**src/rtl/i2c_pkg.sv**
```systemverilog
// Shared definitions for the I2C slave/master blocks.
//   i2c_state_e  : slave protocol state
//   I2C_ACK/NACK : SDA level on the ninth clock
//   SYNC_STAGES  : flops in each SCL/SDA input synchroniser
package i2c_pkg;

  localparam int   SYNC_STAGES = 2;
  localparam logic I2C_ACK     = 1'b0;
  localparam logic I2C_NACK    = 1'b1;

  typedef enum logic [3:0] {
    ST_IDLE,
    ST_DEV_RX,
    ST_DEV_ACK,
    ST_WA_RX,
    ST_WA_ACK,
    ST_WR_RX,
    ST_WR_ACK,
    ST_RD_TX,
    ST_RD_ACK,
    ST_IGNORE
  } i2c_state_e;

endpackage

```
**src/rtl/i2c_line_sync.sv**
```systemverilog
// Synchronises the asynchronous SCL/SDA pins into the clk domain and
// derives line events. Each event is a single-clk combinational pulse
// off the edge-detect flop, so a registered consumer acts on it 3 clk
// after the pin transition.
//   clk, reset        : system clock, async active-low reset
//   scl_i, sda_i      : raw bus pins
//   sda               : synchronised SDA level (for bit sampling)
//   scl_rise/scl_fall : SCL edges
//   start_det         : SDA fall while SCL high
//   stop_det          : SDA rise while SCL high
module i2c_line_sync
  import i2c_pkg::*;
(
  input  logic clk,
  input  logic reset,
  input  logic scl_i,
  input  logic sda_i,
  output logic sda,
  output logic scl_rise,
  output logic scl_fall,
  output logic start_det,
  output logic stop_det
);

  logic [SYNC_STAGES-1:0] scl_sync, sda_sync;
  logic scl_s, sda_s, scl_d, sda_d;

  // Bus idles high, so the flops reset high to avoid a false event.
  always_ff @(posedge clk or negedge reset) begin
    if (!reset) begin
      scl_sync <= '1;
      sda_sync <= '1;
      scl_d    <= 1'b1;
      sda_d    <= 1'b1;
    end else begin
      scl_sync <= {scl_sync[SYNC_STAGES-2:0], scl_i};
      sda_sync <= {sda_sync[SYNC_STAGES-2:0], sda_i};
      scl_d    <= scl_s;
      sda_d    <= sda_s;
    end
  end

  assign scl_s     = scl_sync[SYNC_STAGES-1];
  assign sda_s     = sda_sync[SYNC_STAGES-1];
  assign sda       = sda_s;
  assign scl_rise  =  scl_s & ~scl_d;
  assign scl_fall  = ~scl_s &  scl_d;
  // SCL must be high on both samples so an SCL edge never masquerades
  // as START/STOP.
  assign start_det = scl_s & scl_d &  sda_d & ~sda_s;
  assign stop_det  = scl_s & scl_d & ~sda_d &  sda_s;

endmodule

```
**src/rtl/i2c_eeprom_slave.sv**
```systemverilog
// Clocked I2C EEPROM-style slave memory: byte/page writes, current-address,
// random and sequential reads. SDA is open drain (sda_oe=1 pulls low).
//   clk, reset      : system clock (>= 10x SCL), async active-low reset
//   scl_i, sda_i    : bus pins (asynchronous)
//   sda_oe          : pull SDA low
//   busy            : addressed and in a transfer
//   wr_stb/addr/data: one-clk pulse per committed memory write
module i2c_eeprom_slave
  import i2c_pkg::*;
#(
  parameter logic [6:0] DEV_ADDR = 7'b0101110,
  parameter int         ADDR_W   = 8,
  parameter int         PAGE_W   = 3
) (
  input  logic              clk,
  input  logic              reset,
  input  logic              scl_i,
  input  logic              sda_i,
  output logic              sda_oe,
  output logic              busy,
  output logic              wr_stb,
  output logic [ADDR_W-1:0] wr_addr,
  output logic [7:0]        wr_data
);

  localparam int DEPTH = 2**ADDR_W;
  localparam logic [ADDR_W-1:0] PAGE_MASK = ADDR_W'((1 << PAGE_W) - 1);

  logic sda, scl_rise, scl_fall, start_det, stop_det;

  i2c_line_sync u_sync (
    .clk      (clk),
    .reset    (reset),
    .scl_i    (scl_i),
    .sda_i    (sda_i),
    .sda      (sda),
    .scl_rise (scl_rise),
    .scl_fall (scl_fall),
    .start_det(start_det),
    .stop_det (stop_det)
  );

  logic [7:0]        mem [0:DEPTH-1];
  i2c_state_e        state;
  logic [3:0]        cnt;   // bits received, or bits driven in RD_TX
  logic [7:0]        sh;    // receive shift register
  logic [7:0]        tx;    // transmit shift register
  logic [ADDR_W-1:0] ptr;
  logic              rw;
  logic              mack;  // master ACK/NACK sampled in RD_ACK
  logic [7:0]        rd_byte;
  logic [ADDR_W-1:0] ptr_page_inc;

  assign rd_byte      = mem[ptr];
  // Writes wrap inside the current page; the page bits stay put.
  assign ptr_page_inc = (ptr & ~PAGE_MASK) | ((ptr + ADDR_W'(1)) & PAGE_MASK);

  // The commit strobe itself performs the write, one clk later; reads
  // only fetch at the next byte boundary so they always see it.
  always_ff @(posedge clk) begin
    if (wr_stb) mem[wr_addr] <= wr_data;
  end

  always_ff @(posedge clk or negedge reset) begin
    if (!reset) begin
      state   <= ST_IDLE;
      sda_oe  <= 1'b0;
      busy    <= 1'b0;
      wr_stb  <= 1'b0;
      wr_addr <= '0;
      wr_data <= '0;
      ptr     <= '0;
      cnt     <= '0;
      sh      <= '0;
      tx      <= '0;
      rw      <= 1'b0;
      mack    <= I2C_NACK;
    end else begin
      wr_stb <= 1'b0;
      if (stop_det) begin
        state  <= ST_IDLE;
        sda_oe <= 1'b0;
        busy   <= 1'b0;
      end else if (start_det) begin
        state  <= ST_DEV_RX;
        cnt    <= '0;
        sda_oe <= 1'b0;
        busy   <= 1'b0;
      end else if (scl_rise) begin
        case (state)
          ST_DEV_RX, ST_WA_RX, ST_WR_RX: begin
            sh  <= {sh[6:0], sda};
            cnt <= cnt + 4'd1;
          end
          ST_RD_ACK: mack <= sda;
          default: ;
        endcase
      end else if (scl_fall) begin
        case (state)
          ST_DEV_RX: if (cnt == 4'd8) begin
            if (sh[7:1] == DEV_ADDR) begin
              state  <= ST_DEV_ACK;
              sda_oe <= 1'b1;
              busy   <= 1'b1;
              rw     <= sh[0];
            end else begin
              state <= ST_IGNORE;
            end
          end
          ST_DEV_ACK: begin
            cnt <= '0;
            if (rw) begin
              // Bit 7 goes out on this same fall; cnt tracks bits driven.
              state  <= ST_RD_TX;
              tx     <= rd_byte;
              sda_oe <= ~rd_byte[7];
              cnt    <= 4'd1;
            end else begin
              state  <= ST_WA_RX;
              sda_oe <= 1'b0;
            end
          end
          ST_WA_RX: if (cnt == 4'd8) begin
            ptr    <= sh[ADDR_W-1:0];
            state  <= ST_WA_ACK;
            sda_oe <= 1'b1;
          end
          ST_WA_ACK, ST_WR_ACK: begin
            state  <= ST_WR_RX;
            sda_oe <= 1'b0;
            cnt    <= '0;
          end
          ST_WR_RX: if (cnt == 4'd8) begin
            wr_stb  <= 1'b1;
            wr_addr <= ptr;
            wr_data <= sh;
            ptr     <= ptr_page_inc;
            state   <= ST_WR_ACK;
            sda_oe  <= 1'b1;
          end
          ST_RD_TX: begin
            if (cnt == 4'd8) begin
              state  <= ST_RD_ACK;
              sda_oe <= 1'b0;
              ptr    <= ptr + ADDR_W'(1);
            end else begin
              tx     <= {tx[6:0], 1'b0};
              sda_oe <= ~tx[6];
              cnt    <= cnt + 4'd1;
            end
          end
          ST_RD_ACK: begin
            if (mack == I2C_ACK) begin
              state  <= ST_RD_TX;
              tx     <= rd_byte;
              sda_oe <= ~rd_byte[7];
              cnt    <= 4'd1;
            end else begin
              state <= ST_IGNORE;
              busy  <= 1'b0;
            end
          end
          default: ;
        endcase
      end
    end
  end

endmodule

```
**config.mk**
```make
export PLATFORM = asap7
export DESIGN_NAME = i2c_eeprom_slave
export DESIGN_NICKNAME = d
export VERILOG_FILES = /design/src/rtl/i2c_pkg.sv /design/src/rtl/i2c_line_sync.sv /design/src/rtl/i2c_eeprom_slave.sv
export SDC_FILE = /design/constraint.sdc
export NUM_CORES = 2
export LEC_CHECK = 0
export BUFFER_PORTS_ARGS = -buffer_cell BUFx2_ASAP7_75t_R
export CORE_ASPECT_RATIO = 0.7
export CORE_MARGIN = 1
export CORE_UTILIZATION = 50
export CORNER = TC
export CTS_CLUSTER_DIAMETER = 10
export DETAILED_ROUTE_END_ITERATION = 7
export PLACE_DENSITY = 0.64
export SLEW_MARGIN = 5
export SYNTH_ARGS = -nofsm -noshare
export SYNTH_HDL_FRONTEND = slang
export SYNTH_HIERARCHICAL = 1
export SYNTH_MINIMUM_KEEP_SIZE = 0
export SYNTH_SLANG_ARGS = --single-unit
```
**constraint.sdc**
```tcl
# times in ps, capacitances in fF
create_clock -name clk -period 1040 [get_ports clk]
set_input_delay 52 -clock clk [delete_from_list [all_inputs] [get_ports clk]]
set_output_delay 52 -clock clk [all_outputs]
set_load 10 [all_outputs]
```
==> flow_summary_export.csv <==
group,metric,value,unit
setup_path,slowest_delay,73,ps
clocking,h-tree-depth,3,
clocking,clockBufferDepth,3,
place,placed_cells,10800,
setup_path,r2r_end,"tx[6]$_DFFE_PN0P_",
clocking,cts_tree,"built",
clocking,cts_buffers,106,
logic_synthesis,synth-seq-cells,2106,
place,dp_hpwl,22.4,mm
power_and_ir_drop,power.density,3130,nW/um2
timing,fin_tns_setup,0,ps
global_route,grt_usage,13.7,%
floorplanning,dieArea,3140,um2
floorplanning,die_w,66.6,um
setup_path,cp.required,1131,ps
setup_path,arrival,846,ps
drt,routed_wl,37.4,mm
timing,finalCriticalPeriod,755,ps
place,gp_congestion,0.594,
logic_synthesis,netlist_area,1460,um2
timing,slew_headroom,-12.4,%
logic_synthesis,ys_async_sr_fraction,2.75,%
setup_path,crit_path_top_delay_cell,"OA211x2",
layout,drive_above_1_share,36.9,%
drt,first_pass_iters,5,
layout,nFillCells,13900,
layout,num_antenna_cells,0,
drt,via_count,101000,
global_route,grt_first_pass_wirelength,53.6,mm
global_route,grt-ovfl-total,0,
floorplanning,start_util,50.2,%
setup_path,rrSetupSlack,285,ps
setup_path,path_cells,"BUFx10 > INVx11 > BUFx10 > BUFx24 > OA211x2 > AOI211x1 > OA33x2 > AO21x1 > OAI22x1 > OAI21x1 > AO221x2",
logic_synthesis,synthXorXnorAreaFrac,0.0220,%
floorplanning,die_h,47.2,um
drt,wire_per_inst,3.40,um
status,failed_checks,"max-slew violations",
setup_path,cp-start-kind,"flop",
setup_path,path_class,"flop to flop",
logic_synthesis,ys_warn_count,33,
logic_synthesis,yosys.area_share.simple,21.2,%
timing,rsz0062_at_grt,"false",
floorplanning,ios,23,
layout,finish.net_count,10400,
logic_synthesis,synth.distinct_cells,42,
logic_synthesis,synth_comb_area_leader,"compound AO/OA/AOI/OAI gates",
logic_synthesis,postSynthCellCount,11200,
global_route,grt_max_degree,173,
clocking,cts_hold_buf,19,
timing,hold_violations,0,
logic_synthesis,seq_area_frac_synth,42.4,%
timing,finalMaxSlewViolations,55,
floorplanning,fp-row-count,167,
place,io_buffers,22,
floorplanning,core_area,2910,um2
job,maxCapViolCount,0,
drt,detail-route-antenna-nets,0,
timing,finalCritPeriodShare,72.6,%
clocking,post_cts_resized,0,
timing,fmax,1330,MHz
timing,fin_skew,19.3,ps
clocking,clkLatencyLatePin,120,ps
logic_synthesis,syn_avg_cell_area,0.131,um2
power_and_ir_drop,peakVddDrop,2.41,mV
power_and_ir_drop,leakagePower,1.66,uW
timing,hold_slack,31.0,ps
status,outcome,"finished with violations",
logic_synthesis,synth_compound_area_share,29.1,%
timing,worstMarginPinSlew,360,ps
clocking,postCtsSetupBuffers,0,
layout,areaGrowthSynthToFinish,1.11,%
setup_path,r2r-start,"ptr[0]$_DFFE_PN0P_",
drt,drtIter0Drc,2141,
layout,fin_cells,11000,
logic_synthesis,synth_adder_area_share,0,%
global_route,grt_pass1_vias,84600,
drt,avgViaCountPerCell,9.20,
logic_synthesis,synthFlopType,"DFFHQNx1",
clocking,root_buffer,"BUFx16f",
drt,drc_errors,0,
setup_path,path_max_fanout,133,
timing,setup_viol,0,
setup_path,worst_path_most_repeated_cell,"BUFx10",
clocking,cts.clk_slew.worst_paths,17,ps
setup_path,reg2reg_depth,11,
clocking,cts_sinks,2106,
setup_path,endpoint_kind,"flop",
hold_path,holdCritPathClass,"primary input to async pin",
==> cell families (layout without fill, tap and decap cells) <==
kind of cell,count (synthesis),count (layout)
compound gates,3921,3921
simple gates,3509,3509
flops,2106,2106
buf+inv,1633,910
other cells,2,58
xor+xnor,2,2
==> worst max path at each step <==
stage	startpoint	endpoint	slack, ps
final	ptr[0]$_DFFE_PN0P_	tx[6]$_DFFE_PN0P_	285
after global routing	ptr[0]$_DFFE_PN0P_	tx[6]$_DFFE_PN0P_	289
after CTS	ptr[1]$_DFFE_PN0P_	tx[0]$_DFFE_PN0P_	376
after global placement	ptr[1]$_DFFE_PN0P_	tx[0]$_DFFE_PN0P_	385
after floorplan	wr_stb$_DFF_PN0_	mem[112][6]$_DFFE_PP_	634
after detailed placement	ptr[1]$_DFFE_PN0P_	tx[0]$_DFFE_PN0P_	382
==> worst max-delay path, delay by kind of cell (launching register included) <==
kind | cells | cell delay (ps)
DFF | 1 | 67
AOI/OAI and AO/OA | 7 | 279
buffers and inverters | 4 | 222
==> metrics by stage <==
step                      power, uW  utilization (%)  setup slack (ps)  instance area (um2)
after floorplan                2580                -               634                 1460
after global placement         2600             48.5               385                 1410
after detailed placement       2600             48.5               382                 1410
after CTS                      4630             50.7               376                 1470
after global routing           4690             50.7               289                 1480
final                          4630             50.7               285                 1480
==> cell usage after synthesis, types with 2 or more instances <==
master       number  share of area (%)
NAND2x1        2320                 14
OA21x2         2139                 15
DFFHQNx1       2048                 41
BUFx2           977                4.9
OA211x2         652                5.2
AO21x1          648                3.9
INVx1           548                1.6
OR2x2           356                2.1
AND2x2          271                1.6
AOI211x1        213                2.6
OR3x1           196                1.2
OR4x1           162                1.1
OAI21x1         105               0.84
NOR2x1           91               0.55
BUFx3            88               0.53
AND3x1           82               0.49
DFFASRHQNx1      58                1.5
OA33x2           38               0.38
AO221x1          35               0.35
AO32x1           28               0.22
AO33x2           22               0.22
AND4x1           17               0.12
OA221x2          16               0.26
OR5x1             9              0.072
BUFx4f            8              0.064
AOI21x1           7              0.056
BUFx6f            7              0.070
OAI22x1           7              0.070
AO22x1            4              0.036
INVx2             4              0.016
AO211x2           3              0.048
AND3x2            2              0.014
TIEHIx1           2             0.0060
XNOR2x2           2              0.022
==> cell type report <==
| type | count | area, um2 | area share, % |
|---|---|---|---|
| Clock inverter | 34 | 4.84 | 0.328 |
| Multi-Input combinational cell | 7432 | 736 | 49.8 |
| Timing Repair Buffer | 159 | 18.0 | 1.22 |
| Tie cell | 58 | 2.54 | 0.172 |
| Sequential cell | 2106 | 619 | 41.9 |
| Clock buffer | 164 | 56.6 | 3.83 |
| Tap cell | 503 | 14.7 | 0.994 |
| Inverter | 553 | 24.9 | 1.69 |
==> registers in the layout, summed over array words and instances (netlist names) <==
register / flops
busy: 1
cnt: 4
mack: 1
mem: 2048
ptr: 8
rw: 1
sda_oe: 1
sh: 8
state: 4
tx: 7
u_sync/scl_d: 1
u_sync/scl_sync: 2
u_sync/sda_d: 1
u_sync/sda_sync: 2
wr_addr: 8
wr_data: 8
wr_stb: 1
==> cell usage in the layout (no fill, tap or decap), drive strengths merged, types with 28 or more instances in the layout <==
cell	count
AND2	271
OR4	162
AOI211	213
AO21	648
INV	580
AND3	84
OR3	196
NAND2	2320
OA33	38
OA211	652
OR2	356
AO32	28
OAI21	105
BUF	323
TIEHI	58
OA21	2139
DFFHQN	2048
AO221	36
NOR2	91
DFFASRHQN	58
==> routing by layer <==
metal | up-vias | track usage, % | wire [um]
M4 | 350 | 4.88 | 5190
M1 | 36200 | - | -
M3 | 6885 | 24.5 | 16000
M2 | 57900 | 37.0 | 15700
M7 | - | 0 | 0
M5 | 4 | 1.27 | 449
M6 | 0 | 0 | 4
==> power breakdown <==
| group | switching [uW] | leakage [uW] | internal [uW] |
|---|---|---|---|
| Clock | 877 | 0.0950 | 1230 |
| Sequential | 25.3 | 0.446 | 2390 |
| Combinational | 54.1 | 1.12 | 44.8 |
No activity file was read; power rests on OpenSTA's default activity.
